<file path="config.mk">
export PLATFORM = ihp-sg13g2
export DESIGN_NAME = mem_port_arbiter_flat
export DESIGN_NICKNAME = d
export VERILOG_FILES = /design/src/rtl/mem_port_arbiter_if.sv /design/src/rtl/mem_port_arbiter.sv /design/src/flat_wrapper.sv
export SDC_FILE = /design/constraint.sdc
export NUM_CORES = 1
export LEC_CHECK = 0
export BUFFER_PORTS_ARGS = -buffer_cell sg13g2_buf_2
export CELL_PAD_IN_SITES_DETAIL_PLACEMENT = 0
export CELL_PAD_IN_SITES_GLOBAL_PLACEMENT = 1
export CORE_MARGIN = 35
export CORE_UTILIZATION = 31
export CTS_BUF_LIST = sg13g2_buf_8
export DETAILED_ROUTE_END_ITERATION = 8
export PLACE_DENSITY = 0.83
export SYNTH_ARGS = -nofsm -noshare
export SYNTH_HDL_FRONTEND = slang
export SYNTH_SLANG_ARGS = --single-unit
</file>
<file path="constraint.sdc">
create_clock -name i_clk -period 1 [get_ports i_clk]
set_clock_uncertainty 0.15 [all_clocks]
set_input_delay 0.2 -clock i_clk [delete_from_list [all_inputs] [get_ports i_clk]]
set_output_delay 0.2 -clock i_clk [all_outputs]
set_load 0.05 [all_outputs]
</file>
<file path="src/rtl/mem_port_arbiter_if.sv">
`default_nettype none
// ============================================================================
// Module      : mem_port_arbiter_if
// Description : Fetch, load/store and memory-side bus bundle for the shared
//               memory port arbiter. The slave modport is the arbiter's view.
// Revision    : 1.0 - initial release
// ============================================================================
interface mem_port_arbiter_if #(
    parameter int ADDR_W = 32,
    parameter int DATA_W = 32
);
    localparam int MASK_W = DATA_W / 8;

    // fetch side
    logic              i_if_req;
    logic [ADDR_W-1:0] i_if_addr;
    logic              o_if_gnt;
    logic              o_if_rvalid;
    logic [DATA_W-1:0] o_if_rdata;

    // load/store side
    logic              i_ls_req;
    logic              i_ls_wen;
    logic [ADDR_W-1:0] i_ls_addr;
    logic [DATA_W-1:0] i_ls_wdata;
    logic [MASK_W-1:0] i_ls_mask;
    logic              o_ls_gnt;
    logic              o_ls_rvalid;
    logic [DATA_W-1:0] o_ls_rdata;

    // memory side
    logic              o_mem_req;
    logic              o_mem_wen;
    logic [ADDR_W-1:0] o_mem_addr;
    logic [DATA_W-1:0] o_mem_wdata;
    logic [MASK_W-1:0] o_mem_mask;
    logic              i_mem_ready;
    logic              i_mem_rvalid;
    logic [DATA_W-1:0] i_mem_rdata;

    logic              o_busy;

    modport slave (
        input  i_if_req, i_if_addr,
        output o_if_gnt, o_if_rvalid, o_if_rdata,
        input  i_ls_req, i_ls_wen, i_ls_addr, i_ls_wdata, i_ls_mask,
        output o_ls_gnt, o_ls_rvalid, o_ls_rdata,
        output o_mem_req, o_mem_wen, o_mem_addr, o_mem_wdata, o_mem_mask,
        input  i_mem_ready, i_mem_rvalid, i_mem_rdata,
        output o_busy
    );

    modport master (
        output i_if_req, i_if_addr,
        input  o_if_gnt, o_if_rvalid, o_if_rdata,
        output i_ls_req, i_ls_wen, i_ls_addr, i_ls_wdata, i_ls_mask,
        input  o_ls_gnt, o_ls_rvalid, o_ls_rdata,
        input  o_mem_req, o_mem_wen, o_mem_addr, o_mem_wdata, o_mem_mask,
        output i_mem_ready, i_mem_rvalid, i_mem_rdata,
        input  o_busy
    );
endinterface
`default_nettype wire

</file>
<file path="src/rtl/mem_port_arbiter.sv">
`default_nettype none
// ============================================================================
// Module      : mem_port_arbiter
// Description : Shares one memory port between fetch and load/store, one
//               outstanding transaction at a time. Define MEM_ARB_RR_EN for
//               round-robin arbitration; default is load/store priority.
// Revision    : 1.0 - initial release
// ============================================================================
module mem_port_arbiter #(
    parameter int ADDR_W = 32,
    parameter int DATA_W = 32
) (
    input  wire logic         i_clk,
    input  wire logic         i_rst_n,
    mem_port_arbiter_if.slave bus
);
    localparam int MASK_W = DATA_W / 8;

    typedef enum logic [1:0] {
        S_IDLE  = 2'd0,
        S_ISSUE = 2'd1,
        S_RESP  = 2'd2
    } state_t;

    state_t            state_q, state_d;
    logic              mem_req_q, mem_req_d;
    logic              mem_wen_q, mem_wen_d;
    logic [ADDR_W-1:0] mem_addr_q, mem_addr_d;
    logic [DATA_W-1:0] mem_wdata_q, mem_wdata_d;
    logic [MASK_W-1:0] mem_mask_q, mem_mask_d;
    logic              owner_ls_q, owner_ls_d;

    logic              w_pick_ls;
    logic              w_if_gnt;
    logic              w_ls_gnt;
    logic              w_if_rvalid;
    logic              w_ls_rvalid;

`ifdef MEM_ARB_RR_EN
    // Pointer resets to "fetch" so the first contention goes to load/store.
    logic last_ls_q, last_ls_d;

    assign w_pick_ls = bus.i_ls_req && !(bus.i_if_req && last_ls_q);
    assign last_ls_d = (w_if_gnt || w_ls_gnt) ? w_ls_gnt : last_ls_q;

    always_ff @(posedge i_clk) begin
        if (!i_rst_n) begin
            last_ls_q <= 1'b0;
        end else begin
            last_ls_q <= last_ls_d;
        end
    end
`else
    assign w_pick_ls = bus.i_ls_req;
`endif

    always_comb begin
        state_d     = state_q;
        mem_req_d   = mem_req_q;
        mem_wen_d   = mem_wen_q;
        mem_addr_d  = mem_addr_q;
        mem_wdata_d = mem_wdata_q;
        mem_mask_d  = mem_mask_q;
        owner_ls_d  = owner_ls_q;
        w_if_gnt    = 1'b0;
        w_ls_gnt    = 1'b0;
        w_if_rvalid = 1'b0;
        w_ls_rvalid = 1'b0;

        case (state_q)
            S_IDLE: begin
                // Reset gates the grant so no requester sees an accept that is discarded.
                if (i_rst_n && (bus.i_ls_req || bus.i_if_req)) begin
                    w_ls_gnt   = w_pick_ls;
                    w_if_gnt   = !w_pick_ls;
                    owner_ls_d = w_pick_ls;
                    mem_req_d  = 1'b1;
                    state_d    = S_ISSUE;
                    if (w_pick_ls) begin
                        mem_wen_d   = bus.i_ls_wen;
                        mem_addr_d  = bus.i_ls_addr;
                        mem_wdata_d = bus.i_ls_wdata;
                        mem_mask_d  = bus.i_ls_mask;
                    end else begin
                        mem_wen_d   = 1'b0;
                        mem_addr_d  = bus.i_if_addr;
                        mem_wdata_d = '0;
                        mem_mask_d  = '1;
                    end
                end
            end
            S_ISSUE: begin
                if (bus.i_mem_ready) begin
                    mem_req_d = 1'b0;
                    state_d   = mem_wen_q ? S_IDLE : S_RESP;
                end
            end
            S_RESP: begin
                if (i_rst_n && bus.i_mem_rvalid) begin
                    w_if_rvalid = !owner_ls_q;
                    w_ls_rvalid = owner_ls_q;
                    state_d     = S_IDLE;
                end
            end
            default: begin
                state_d   = S_IDLE;
                mem_req_d = 1'b0;
            end
        endcase
    end

    always_ff @(posedge i_clk) begin
        if (!i_rst_n) begin
            state_q     <= S_IDLE;
            mem_req_q   <= 1'b0;
            mem_wen_q   <= 1'b0;
            mem_addr_q  <= '0;
            mem_wdata_q <= '0;
            mem_mask_q  <= '0;
            owner_ls_q  <= 1'b0;
        end else begin
            state_q     <= state_d;
            mem_req_q   <= mem_req_d;
            mem_wen_q   <= mem_wen_d;
            mem_addr_q  <= mem_addr_d;
            mem_wdata_q <= mem_wdata_d;
            mem_mask_q  <= mem_mask_d;
            owner_ls_q  <= owner_ls_d;
        end
    end

    assign bus.o_if_gnt    = w_if_gnt;
    assign bus.o_ls_gnt    = w_ls_gnt;
    assign bus.o_if_rvalid = w_if_rvalid;
    assign bus.o_ls_rvalid = w_ls_rvalid;
    assign bus.o_if_rdata  = bus.i_mem_rdata;
    assign bus.o_ls_rdata  = bus.i_mem_rdata;
    assign bus.o_mem_req   = mem_req_q;
    assign bus.o_mem_wen   = mem_wen_q;
    assign bus.o_mem_addr  = mem_addr_q;
    assign bus.o_mem_wdata = mem_wdata_q;
    assign bus.o_mem_mask  = mem_mask_q;
    assign bus.o_busy      = (state_q != S_IDLE);
endmodule
`default_nettype wire

</file>
<file path="src/flat_wrapper.sv">
// flat-port wrapper written by rule: the top's interface ports become plain ports
module mem_port_arbiter_flat 
#(
    parameter int ADDR_W = 32,
    parameter int DATA_W = 32
)
  (i_clk, i_rst_n, bus_i_if_req, bus_i_if_addr, bus_o_if_gnt, bus_o_if_rvalid, bus_o_if_rdata, bus_i_ls_req, bus_i_ls_wen, bus_i_ls_addr, bus_i_ls_wdata, bus_i_ls_mask, bus_o_ls_gnt, bus_o_ls_rvalid, bus_o_ls_rdata, bus_o_mem_req, bus_o_mem_wen, bus_o_mem_addr, bus_o_mem_wdata, bus_o_mem_mask, bus_i_mem_ready, bus_i_mem_rvalid, bus_i_mem_rdata, bus_o_busy);
  mem_port_arbiter_if #(.ADDR_W(ADDR_W), .DATA_W(DATA_W)) bus_i ();
  input  wire logic i_clk;
  input  wire logic i_rst_n;
  input wire logic [$bits(bus_i.i_if_req)-1:0] bus_i_if_req;
  input wire logic [$bits(bus_i.i_if_addr)-1:0] bus_i_if_addr;
  output wire logic [$bits(bus_i.o_if_gnt)-1:0] bus_o_if_gnt;
  output wire logic [$bits(bus_i.o_if_rvalid)-1:0] bus_o_if_rvalid;
  output wire logic [$bits(bus_i.o_if_rdata)-1:0] bus_o_if_rdata;
  input wire logic [$bits(bus_i.i_ls_req)-1:0] bus_i_ls_req;
  input wire logic [$bits(bus_i.i_ls_wen)-1:0] bus_i_ls_wen;
  input wire logic [$bits(bus_i.i_ls_addr)-1:0] bus_i_ls_addr;
  input wire logic [$bits(bus_i.i_ls_wdata)-1:0] bus_i_ls_wdata;
  input wire logic [$bits(bus_i.i_ls_mask)-1:0] bus_i_ls_mask;
  output wire logic [$bits(bus_i.o_ls_gnt)-1:0] bus_o_ls_gnt;
  output wire logic [$bits(bus_i.o_ls_rvalid)-1:0] bus_o_ls_rvalid;
  output wire logic [$bits(bus_i.o_ls_rdata)-1:0] bus_o_ls_rdata;
  output wire logic [$bits(bus_i.o_mem_req)-1:0] bus_o_mem_req;
  output wire logic [$bits(bus_i.o_mem_wen)-1:0] bus_o_mem_wen;
  output wire logic [$bits(bus_i.o_mem_addr)-1:0] bus_o_mem_addr;
  output wire logic [$bits(bus_i.o_mem_wdata)-1:0] bus_o_mem_wdata;
  output wire logic [$bits(bus_i.o_mem_mask)-1:0] bus_o_mem_mask;
  input wire logic [$bits(bus_i.i_mem_ready)-1:0] bus_i_mem_ready;
  input wire logic [$bits(bus_i.i_mem_rvalid)-1:0] bus_i_mem_rvalid;
  input wire logic [$bits(bus_i.i_mem_rdata)-1:0] bus_i_mem_rdata;
  output wire logic [$bits(bus_i.o_busy)-1:0] bus_o_busy;
  assign bus_i.i_if_req = bus_i_if_req;
  assign bus_i.i_if_addr = bus_i_if_addr;
  assign bus_o_if_gnt = bus_i.o_if_gnt;
  assign bus_o_if_rvalid = bus_i.o_if_rvalid;
  assign bus_o_if_rdata = bus_i.o_if_rdata;
  assign bus_i.i_ls_req = bus_i_ls_req;
  assign bus_i.i_ls_wen = bus_i_ls_wen;
  assign bus_i.i_ls_addr = bus_i_ls_addr;
  assign bus_i.i_ls_wdata = bus_i_ls_wdata;
  assign bus_i.i_ls_mask = bus_i_ls_mask;
  assign bus_o_ls_gnt = bus_i.o_ls_gnt;
  assign bus_o_ls_rvalid = bus_i.o_ls_rvalid;
  assign bus_o_ls_rdata = bus_i.o_ls_rdata;
  assign bus_o_mem_req = bus_i.o_mem_req;
  assign bus_o_mem_wen = bus_i.o_mem_wen;
  assign bus_o_mem_addr = bus_i.o_mem_addr;
  assign bus_o_mem_wdata = bus_i.o_mem_wdata;
  assign bus_o_mem_mask = bus_i.o_mem_mask;
  assign bus_i.i_mem_ready = bus_i_mem_ready;
  assign bus_i.i_mem_rvalid = bus_i_mem_rvalid;
  assign bus_i.i_mem_rdata = bus_i_mem_rdata;
  assign bus_o_busy = bus_i.o_busy;
  mem_port_arbiter #(.ADDR_W(ADDR_W), .DATA_W(DATA_W)) u_core (.i_clk(i_clk), .i_rst_n(i_rst_n), .bus(bus_i));
endmodule
</file>
==> results.tsv, run 1 <==
stage	metric	value	unit
floorplan	die_x	221	um
clocking	worstSkewPairLatency	220	ps
timing	min_period_over_period	1.24	
worst_setup_path	slowest_stage	dfrbpq_2	
timing	finalSetupViolations	67	
worst_setup_path	r2r-start	u_core.state_q[1]$_SDFFE_PN0P_	
worst_setup_path	endpoint_kind	primary output	
power_and_ir_drop	powerDensity	785	mW/mm2
worst_setup_path	r2r_end	u_core.bus.o_mem_addr[12]$_SDFFE_PN0P_	
logic_synthesis	ys_seq_area_frac	0.504	
timing	relSlewSlack	0.934	
clocking	cts_root_buf	buf_8	
global_routing	grt_pass1_vias	3597	
layout	layout_common_cells	buf_2, tiehi, dfrbpq_1, mux2_1, buf_8	
worst_setup_path	worst_ep_required_time	650	ps
global_routing	antenna_found_initial	0	
timing	setup_ws	-240	ps
global_routing	grt_pass1_wl	28900	um
detailed_routing	wirelength	20800	um
logic_synthesis	yosys_warnings	1	
detailed_routing	drt-initial-drc-count	194	
power_and_ir_drop	leakage	826	nW
floorplan	taps	0	
timing	finalHoldViolations	0	
timing	drv_fanout	1	
placed_design	port_buffers	181	
run	max_cap_viol_count	0	
worst_setup_path	crit_path_end	bus_o_if_gnt	
logic_synthesis	synthCells	402	
logic_synthesis	postSynthAreaPerCell	17.7	um2
clocking	clock_path_buffers	2	
floorplan	die_h	221	um
worst_setup_path	start_kind	flip-flop	
timing	fmax	0.807	GHz
detailed_routing	drt-pass1-iter-count	4	
floorplan	io-pin-count	278	
detailed_routing	drcViolationCount	0	
layout	fillCellCount	1314	
worst_setup_path	crit_fanout	4	
worst_setup_path	cpPeakStageDelay	190	ps
placed_design	dp_hpwl	17200	um
detailed_routing	ant_nets	0	
power_and_ir_drop	p_total	0.00813	W
clocking	clk_pin_slew	30	ps
clocking	cts_buffers	17	
clocking	cts_htree_levels	4	
timing	setup_tns	-4590	ps
worst_setup_path	setup.worst_path.class	flip-flop to primary output	
worst_setup_path	path_common_cell	nor2b_2	
worst_setup_path	crit_chain	nor2b_2 > and3_2 > nor2b_2 > buf_8	
layout	area_growth	45.9	%
layout	nets	809	
run_status	status	complete, but fails checks	
logic_synthesis	ys_seq_elements	73	
global_routing	grt_max_degree	17	
logic_synthesis	ys_types	21	
timing	grt_setup_unrepaired	yes	
detailed_routing	vias	3393	
floorplan	row_count	39	
worst_hold_path	holdPathStages	3	
worst_hold_path	hold_class	primary input to flip-flop	
floorplan	fp.coreArea	0.0223	mm2
floorplan	die_area	0.0490	mm2
run_status	violations	max-fanout violations, negative setup slack	
worst_setup_path	worstPathArrival	890	ps
timing	slew_viol_final	0	
layout	layout_commonest_cell	buf_2	
detailed_routing	wl_per_cell	30.8	um
detailed_routing	via_per_inst	5.03	
floorplan	start_util	0.319	
placed_design	gp_congestion	0.605	
timing	tightestPinTransition	167	ps
clocking	cts.sinks	73	
worst_setup_path	rrSetupSlack	-110	ps
global_routing	grt_overflow	0	
clocking	cts_tree	built	
worst_setup_path	crit_path_start	u_core.state_q[1]$_SDFFE_PN0P_	
global_routing	track_usage	0.0552	
layout	final_layout_size_suffix_gt1_frac	0.363	
layout	diodes	0	
power_and_ir_drop	irDropWorstVdd	0.0117	V
logic_synthesis	syn_area	0.00710	mm2
timing	min_period	1240	ps
worst_setup_path	worstRegToRegCells	6	
layer usage:
metal   vias up  routed length, um  share of wire  track usage
Metal1     1834                  -              -            -
Metal4        0                241          0.012     0.000801
Metal5        -                  0              0            0
Metal2     1499              11000           0.53        0.134
Metal3       60               9600           0.46       0.0905
worst max-delay path: cells and delay by family, from the launching register on:
| kind | cells | cell delay, ps |
|---|---|---|
| flip-flops | 1 | 190 |
| buffers and inverters | 1 | 100 |
| AND/OR/NAND/NOR | 3 | 360 |
per-stage QoR:
step            util  worst slack (ps)  cell area [um2]  hold slack, ps  instances
6_report       0.465              -240            10400            10.3        675
5_1_grt        0.465              -308            10400            1.38        675
4_1_cts        0.464              -251            10300           0.946        674
3_5_place_dp   0.411              -240             9150             136        621
3_3_place_gp   0.411              -206             9150             133        621
2_1_floorplan      -              -257             7760             141        474
report_power, final:
part           total [W]  switching [W]  internal (W)
clock network    0.00207       0.000814       0.00126
registers        0.00439      0.0000898       0.00430
logic            0.00167       0.000923      0.000750
area by class of cell:
| cell class | count | area [um2] | area share |
|---|---|---|---|
| Inverter | 5 | 29.0 | 0.00280 |
| Sequential cell | 73 | 3580 | 0.345 |
| Clock buffer | 17 | 401 | 0.0387 |
| Timing Repair Buffer | 272 | 3080 | 0.298 |
| Tie cell | 73 | 530 | 0.0511 |
| Multi-Input combinational cell | 228 | 2700 | 0.261 |
| Clock inverter | 7 | 38.1 | 0.00368 |
how the worst min path moves through the flow:
stage / start / end / slack (ps)
after global placement: u_core.bus.o_mem_wdata[3]$_SDFFE_PN0P_ / u_core.bus.o_mem_wdata[3]$_SDFFE_PN0P_ / 130
after CTS: bus_i_ls_wdata[1] / u_core.bus.o_mem_wdata[1]$_SDFFE_PN0P_ / 0.9
after global routing: bus_i_ls_wdata[29] / u_core.bus.o_mem_wdata[29]$_SDFFE_PN0P_ / 1
final: bus_i_ls_wdata[29] / u_core.bus.o_mem_wdata[29]$_SDFFE_PN0P_ / 10
after floorplan: u_core.owner_ls_q$_SDFFE_PN0P_ / u_core.owner_ls_q$_SDFFE_PN0P_ / 140
after detailed placement: u_core.bus.o_mem_wdata[2]$_SDFFE_PN0P_ / u_core.bus.o_mem_wdata[2]$_SDFFE_PN0P_ / 140
kinds of logic (layout without fill, tap and decap cells):
kind of cell | count (synthesis) | in the layout | share of synthesized area
buf+inv | 100 | 301 | 0.117
simple gates | 124 | 124 | 0.158
compound gates | 36 | 36 | 0.0462
other cells | 1 | 73 | 0.00102
mux | 68 | 68 | 0.174
flops | 73 | 73 | 0.504
synthesized netlist by cell type:
library cell  instances  share of area
buf_1                83          0.085
dfrbpq_1             73           0.50
mux2_1               68           0.17
and2_1               37          0.047
o21ai_1              35          0.045
nand2_1              34          0.035
nand4_1              33          0.051
buf_8                 5          0.017
inv_1                 5         0.0038
nand2b_1              5         0.0064
buf_4                 4         0.0082
nor2_1                4         0.0041
buf_2                 3         0.0038
nand3_1               3         0.0038
nor2b_1               3         0.0038
or2_1                 2         0.0026
a22oi_1               1         0.0015
and3_1                1         0.0018
nor2b_2               1         0.0018
nor3_1                1         0.0013
tiehi                 1         0.0010
what timing repair did:
action,4_1_cts,5_1_grt
hold buffers,26,1
endpoints found under the hold margin,26,1
pin swaps,8,5
setup buffers,4,1
setup endpoints to repair,73,71
gates resized for setup,41,3
sequential cells by signal, indices dropped and copies added (netlist names):
signal,count
u_core.bus.o_mem_addr,32
u_core.bus.o_mem_wdata,32
u_core.bus.o_mem_mask,4
u_core.state_q,2
u_core.bus.o_mem_req,1
u_core.bus.o_mem_wen,1
u_core.owner_ls_q,1
(Power assumes the default switching activity.)
==> run 2, diff against run 1 <==
==> constraint.sdc (replaced) <==
create_clock -name i_clk -period 1 [get_ports i_clk]
set_clock_uncertainty 0.15 [all_clocks]
set_input_delay 0 -clock i_clk [delete_from_list [all_inputs] [get_ports i_clk]]
set_output_delay 0 -clock i_clk [all_outputs]
set_load 0.05 [all_outputs]
==> run 2 against run 1 <==
  * The run still ends with max-fanout violations, negative setup slack unresolved
  * Critical path depth increased by 3
  * Cell count increased by 21%
  * Hold slack improved by 42 ps
  * Via count increased by 20%
  * Power increased by 7.4%
  * Flip-flop and latch count unchanged
  * First-iteration DRC count increased by 20%
  * Register-to-register slack got worse by 40 ps
  * Critical path type is now flip-flop to flip-flop
  * Critical endpoint is now u_core.bus.o_mem_addr[26]$_SDFFE_PN0P_
  * Largest power group unchanged
==> results.tsv, run 2 (same netlist as run 1, synthesis figures left out) <==
stage	metric	value	unit	change
run_status	status	complete, but fails checks		unchanged
run_status	violations	max-fanout violations, negative setup slack		unchanged
placed_design	gp_congestion	0.603		was 0.605
timing	fmax	0.867	GHz	was 0.807 GHz
placed_design	dp_hpwl	17400	um	was 17200 um
timing	drv_fanout	1		unchanged
worst_setup_path	endpoint_kind	flip-flop		was primary output
worst_setup_path	crit_fanout	7		was 4
timing	grt_setup_unrepaired	yes		unchanged
timing	tightestPinTransition	468	ps	was 167 ps
power_and_ir_drop	powerDensity	707	mW/mm2	was 785 mW/mm2
clocking	clock_path_buffers	2		unchanged
clocking	clk_pin_slew	30	ps	about the same
worst_setup_path	start_kind	flip-flop		unchanged
detailed_routing	wl_per_cell	32.6	um	was 30.8 um
placed_design	placedCellCount	631		was 621
timing	finalSetupViolations	62		was 67
clocking	cts.sinks	73		unchanged
timing	slew_viol_final	0		unchanged
floorplan	fp.coreArea	0.0223	mm2	unchanged
worst_setup_path	crit_path_end	u_core.bus.o_mem_addr[26]$_SDFFE_PN0P_		was bus_o_if_gnt
worst_setup_path	r2r-start	u_core.state_q[1]$_SDFFE_PN0P_		unchanged
timing	relSlewSlack	0.813		was 0.934
detailed_routing	wirelength	26600	um	was 20800 um
global_routing	grt_max_degree	17		unchanged
floorplan	io-pin-count	278		unchanged
worst_setup_path	worstPathArrival	1110	ps	was 890 ps
detailed_routing	drt-initial-drc-count	232		was 194
worst_setup_path	path_buf_inv	4		was 1
floorplan	row_count	39		unchanged
detailed_routing	drcViolationCount	0		unchanged
worst_setup_path	cpPeakStageDelay	190	ps	about the same
timing	holdWs	52.1	ps	was 10.3 ps
worst_setup_path	cp_top_family	buffers and inverters		was simple AND/OR/NAND/NOR gates
detailed_routing	drt-pass1-iter-count	4		unchanged
clocking	cts_htree_levels	4		unchanged
layout	diodes	0		unchanged
worst_setup_path	crit_chain	nor2b_2 > and3_1 > buf_2 > buf_8 > buf_2 > buf_16 > mux2_1		was nor2b_2 > and3_2 > nor2b_2 > buf_8
layout	layout_common_cells	buf_2, dlygate4sd3_1, tiehi, dfrbpq_1, mux2_1		was buf_2, tiehi, dfrbpq_1, mux2_1, buf_8
placed_design	port_buffers	181		unchanged
worst_setup_path	worst_ep_required_time	950	ps	was 650 ps
timing	finalHoldViolations	0		unchanged
worst_setup_path	cp.depth	7		was 4
timing	setup_ws	-153	ps	was -240 ps
power_and_ir_drop	irDropWorstVdd	0.00921	V	was 0.0117 V
worst_setup_path	r2r_end	u_core.bus.o_mem_addr[26]$_SDFFE_PN0P_		was u_core.bus.o_mem_addr[12]$_SDFFE_PN0P_
floorplan	die_area	0.0490	mm2	unchanged
worst_setup_path	crit_path_start	u_core.state_q[1]$_SDFFE_PN0P_		unchanged
detailed_routing	ant_nets	0		unchanged
power_and_ir_drop	leakage	751	nW	was 826 nW
global_routing	grt_overflow	0		unchanged
clocking	cts_tree	built		unchanged
global_routing	track_usage	0.0697		was 0.0552
power_and_ir_drop	p_total	0.00874	W	was 0.00813 W
layout	area_growth	74.1	%	was 45.9%
floorplan	die_h	221	um	unchanged
layout	final_cells	814		was 675
layout	final_layout_size_suffix_gt1_frac	0.307		was 0.363
floorplan	taps	0		unchanged
worst_setup_path	worstRegToRegCells	7		was 6
worst_setup_path	rrSetupSlack	-150	ps	was -110 ps
worst_setup_path	path_common_cell	buf_2		was nor2b_2
timing	min_period	1150	ps	was 1240 ps
layout	fillCellCount	1151		was 1314
floorplan	start_util	0.319		unchanged
floorplan	die_x	221	um	unchanged
timing	setup_tns	-4840	ps	was -4590 ps
global_routing	grt_pass1_wl	36200	um	was 28900 um
run	max_cap_viol_count	0		unchanged
global_routing	antenna_found_initial	0		unchanged
clocking	worstSkewPairLatency	230	ps	was 220 ps
timing	min_period_over_period	1.15		was 1.24
detailed_routing	via_per_inst	4.99		was 5.03
clocking	cts_buffers	17		unchanged
worst_hold_path	hold_class	primary input to flip-flop		unchanged
detailed_routing	vias	4064		was 3393
worst_setup_path	setup.worst_path.class	flip-flop to flip-flop		was flip-flop to primary output
clocking	cts_root_buf	buf_8		unchanged
layout	layout_commonest_cell	buf_2		unchanged
global_routing	grt_pass1_vias	4309		was 3597
worst_setup_path	slowest_stage	dfrbpq_2		unchanged
layout	nets	940		was 809
## run 2: where the power goes
part           total (W)  switching (W)  internal, W
logic            0.00221        0.00122     0.000990
clock network    0.00215       0.000864      0.00128
registers        0.00438      0.0000895      0.00429
## run 2: layout make-up
type                       count  area (um2)  share of cell area
tie                           73         530              0.0429
clock buffer                  17         401              0.0324
clock inverter                15        81.6             0.00660
inverter                       5        29.0             0.00235
sequential                    73        3580               0.289
timing repair buffer         403        5040               0.408
multi-input combinational    228        2700               0.218
## run 2: worst min-delay path, delay by kind of cell
kind          cells  cell delay (ps)
buf+inv           4              280
simple gates      2              120
## run 2: metrics by stage
stage | area [um2] | worst slack (ps) | utilization
2_1_floorplan | 7730 | -60.7 | -
5_1_grt | 12400 | -202 | 0.555
4_1_cts | 12200 | -147 | 0.548
6_report | 12400 | -153 | 0.555
3_5_place_dp | 9220 | -99.8 | 0.414
3_3_place_gp | 9220 | -78.2 | 0.414
## run 2: timing repair
item,CTS,global route
hold endpoints to repair,136,2
setup buffers,13,4
pin swaps,5,10
hold buffers,135,2
gates resized for setup,34,8
endpoints found under the setup margin,67,75
## run 2: layer usage
metal,up-vias,track usage,routed length [um]
Metal1,2105,-,-
Metal2,1889,0.175,14800
Metal3,70,0.110,11400
Metal4,0,0.000534,299
Metal5,-,0,0
## run 2: worst min-delay path by stage
stage | from | end | cells past startpoint
after detailed placement | bus_i_mem_rdata[23] | bus_o_if_rdata[23] | 0
after floorplan | bus_i_ls_wdata[2] | u_core.bus.o_mem_wdata[2]$_SDFFE_PN0P_ | 2
after CTS | bus_i_if_addr[23] | u_core.bus.o_mem_addr[23]$_SDFFE_PN0P_ | 3
after global placement | bus_i_mem_rdata[23] | bus_o_if_rdata[23] | 0
after global routing | i_rst_n | u_core.state_q[0]$_SDFFE_PN0P_ | 6
final | i_rst_n | u_core.state_q[0]$_SDFFE_PN0P_ | 6
==> run 3, diff against run 2 <==
==> constraint.sdc (replaced) <==
create_clock -name i_clk -period 1 [get_ports i_clk]
set_clock_uncertainty 0.15 [all_clocks]
set_input_delay 0.15 -clock i_clk [delete_from_list [all_inputs] [get_ports i_clk]]
set_output_delay 0.15 -clock i_clk [all_outputs]
set_load 0.05 [all_outputs]
==> run 3 against run 2 <==
  * Non-clock buffer count down 122
  * Critical endpoint is now bus_o_if_gnt
  * Global-route usage down 1.0 points
  * Die area unchanged
  * First-iteration DRC count down 32%
  * The run still ends with max-fanout violations, negative setup slack unresolved
  * Largest power group unchanged
==> results.tsv, run 3 (same netlist as run 1, synthesis figures left out) <==
stage	metric	value	unit	change
worst_setup_path	endpoint_kind	primary output		was flip-flop
timing	finalHoldViolations	0		unchanged
layout	nets	818		was 940
timing	setup_ws	-229	ps	was -153 ps
placed_design	port_buffers	181		unchanged
detailed_routing	drt-pass1-iter-count	5		was 4
placed_design	place_area	0.00920	mm2	was 0.00922 mm2
layout	fillCellCount	1296		was 1151
timing	fmax	0.813	GHz	was 0.867 GHz
detailed_routing	via_per_inst	5.20		was 4.99
clocking	cts.sinks	73		unchanged
timing	setup_tns	-5670	ps	was -4840 ps
timing	finalSetupViolations	73		was 62
clocking	clk_pin_slew	30	ps	about the same
layout	layout_common_cells	buf_2, tiehi, dfrbpq_1, mux2_1, buf_8		was buf_2, dlygate4sd3_1, tiehi, dfrbpq_1, mux2_1
detailed_routing	ant_nets	0		unchanged
floorplan	die_x	221	um	unchanged
floorplan	die_area	0.0490	mm2	unchanged
run	max_cap_viol_count	0		unchanged
detailed_routing	drt-initial-drc-count	157		was 232
global_routing	use_metal4	0.00125		was 0.000534
placed_design	pre_cts_ws	-189	ps	was -99.8 ps
layout	area_growth	50.2	%	was 74.1%
floorplan	start_util	0.319		unchanged
timing	drv_fanout	1		unchanged
floorplan	io-pin-count	278		unchanged
power_and_ir_drop	p_total	0.00822	W	was 0.00874 W
timing	relSlewSlack	0.930		was 0.813
worst_setup_path	setup.worst_path.class	flip-flop to primary output		was flip-flop to flip-flop
timing	min_period	1230	ps	was 1150 ps
global_routing	grt_max_degree	17		unchanged
timing	tightestPinTransition	176	ps	was 468 ps
clocking	cts_tree	built		unchanged
timing	min_period_over_period	1.23		was 1.15
global_routing	grt_pass1_vias	3754		was 4309
layout	seq_area	0.00358	mm2	about the same
worst_setup_path	cpPeakStageDelay	190	ps	about the same
layout	multi_input_area	0.00270	mm2	unchanged
timing	grt_setup_unrepaired	yes		unchanged
floorplan	row_count	39		unchanged
layout	layout_commonest_cell	buf_2		unchanged
worst_setup_path	worst_ep_required_time	700	ps	was 950 ps
worst_setup_path	worstRegToRegCells	6		was 7
layout	final_layout_size_suffix_gt1_frac	0.365		was 0.307
layout	diodes	0		unchanged
timing	slew_viol_final	0		unchanged
global_routing	grt_overflow	0		unchanged
run_status	status	complete, but fails checks		unchanged
clocking	clock_path_buffers	2		unchanged
global_routing	grt_pass1_wl	31200	um	was 36200 um
power_and_ir_drop	powerDensity	771	mW/mm2	was 707 mW/mm2
worst_setup_path	worstPathArrival	930	ps	was 1110 ps
worst_setup_path	start_kind	flip-flop		unchanged
global_routing	busiest_layer	Metal2		unchanged
global_routing	track_usage	0.0595		was 0.0697
clocking	cts_root_buf	buf_8		unchanged
floorplan	die_h	221	um	unchanged
layout	final_area	0.0107	mm2	was 0.0124 mm2
global_routing	grt_util_metal2	0.148		was 0.175
run_status	violations	max-fanout violations, negative setup slack		unchanged
worst_hold_path	hold_class	primary input to flip-flop		unchanged
power_and_ir_drop	leakage	816	nW	was 751 nW
floorplan	taps	0		unchanged
detailed_routing	drcViolationCount	0		unchanged
layout	post-route-util	0.479		was 0.555
clocking	cts_htree_levels	4		unchanged
clocking	cts_buffers	17		unchanged
worst_hold_path	holdPathStages	3		was 6
detailed_routing	wirelength	22600	um	was 26600 um
detailed_routing	wl_per_cell	33.0	um	was 32.6 um
floorplan	fp.coreArea	0.0223	mm2	unchanged
global_routing	antenna_found_initial	0		unchanged
clocking	worstSkewPairLatency	230	ps	about the same
worst_setup_path	crit_fanout	3		was 7
power_and_ir_drop	irDropWorstVdd	0.00816	V	was 0.00921 V
worst_setup_path	crit_chain	nor2b_2 > and3_2 > buf_8 > nor2b_2 > buf_8		was nor2b_2 > and3_1 > buf_2 > buf_8 > buf_2 > buf_16 > mux2_1
worst_setup_path	slowest_stage	dfrbpq_2		unchanged
detailed_routing	vias	3556		was 4064
placed_design	dp_hpwl	18700	um	was 17400 um
placed_design	gp_congestion	0.616		was 0.603
global_routing	grt_use_metal3	0.0942		was 0.110
[run 3: changes by cell type in the layout (fill, tap and decap cells not counted)]
| cell | previous run | this run |
|---|---|---|
| buf_8 | 38 | 40 |
| buf_2 | 198 | 190 |
| and3_1 | 1 | 0 |
| dfrbpq_1 | 72 | 71 |
| inv_2 | 1 | 2 |
| dfrbpq_2 | 1 | 2 |
| buf_4 | 3 | 2 |
| dlygate4sd3_1 | 137 | 34 |
| inv_1 | 19 | 10 |
| and3_2 | 0 | 1 |
| buf_16 | 4 | 8 |
| buf_1 | 40 | 24 |
[run 3: worst paths after layout]
check	slack, ps	start	endpoint
setup / recovery	-230	u_core.state_q[1]$_SDFFE_PN0P_	bus_o_if_gnt
hold / removal	10	bus_i_mem_ready	u_core.state_q[0]$_SDFFE_PN0P_
setup reg to reg	-120	u_core.state_q[1]$_SDFFE_PN0P_	u_core.bus.o_mem_addr[3]$_SDFFE_PN0P_
hold reg to reg	140	u_core.bus.o_mem_wdata[11]$_SDFFE_PN0P_	u_core.bus.o_mem_wdata[11]$_SDFFE_PN0P_
[run 3: where the power goes]
part	switching, W	internal [W]	total (W)
clock network	0.000811	0.00126	0.00207
registers	0.0000908	0.00430	0.00439
logic	0.000949	0.000815	0.00176
total	0.00185	0.00637	0.00822
[run 3: layout make-up]
cell class / instances / share of cell area
sequential: 73 / 0.336
timing repair buffer: 281 / 0.318
multi-input combinational: 228 / 0.253
tie: 73 / 0.0497
clock buffer: 17 / 0.0376
clock inverter: 7 / 0.00357
inverter: 5 / 0.00289
[run 3: layer usage]
layer   part of all wire  wire length (um)
Metal2              0.54             12200
Metal3              0.44             10000
Metal4             0.016               363
Metal5           0.00066                15
[run 3: timing repair]
item,in CTS,in global routing
gates resized for setup,42,15
pin swaps,7,8
hold buffers,34,0
setup buffers,9,1
endpoints found under the setup margin,71,76
endpoints found under the hold margin,34,0
cloned,0,0
[run 3: per-stage QoR]
step / hold WS [ps] / instances
after detailed placement: 137 / 622
final: 10.6 / 684
after global routing: 3.76 / 684
after CTS: 0.127 / 686
after floorplan: 107 / 474
after global placement: 133 / 622
[run 3: critical path: cells and delay by family, from the launching register on]
family / cells / cell delay (ps)
flops: 1 / 190
buf+inv: 2 / 180
simple gates: 3 / 330
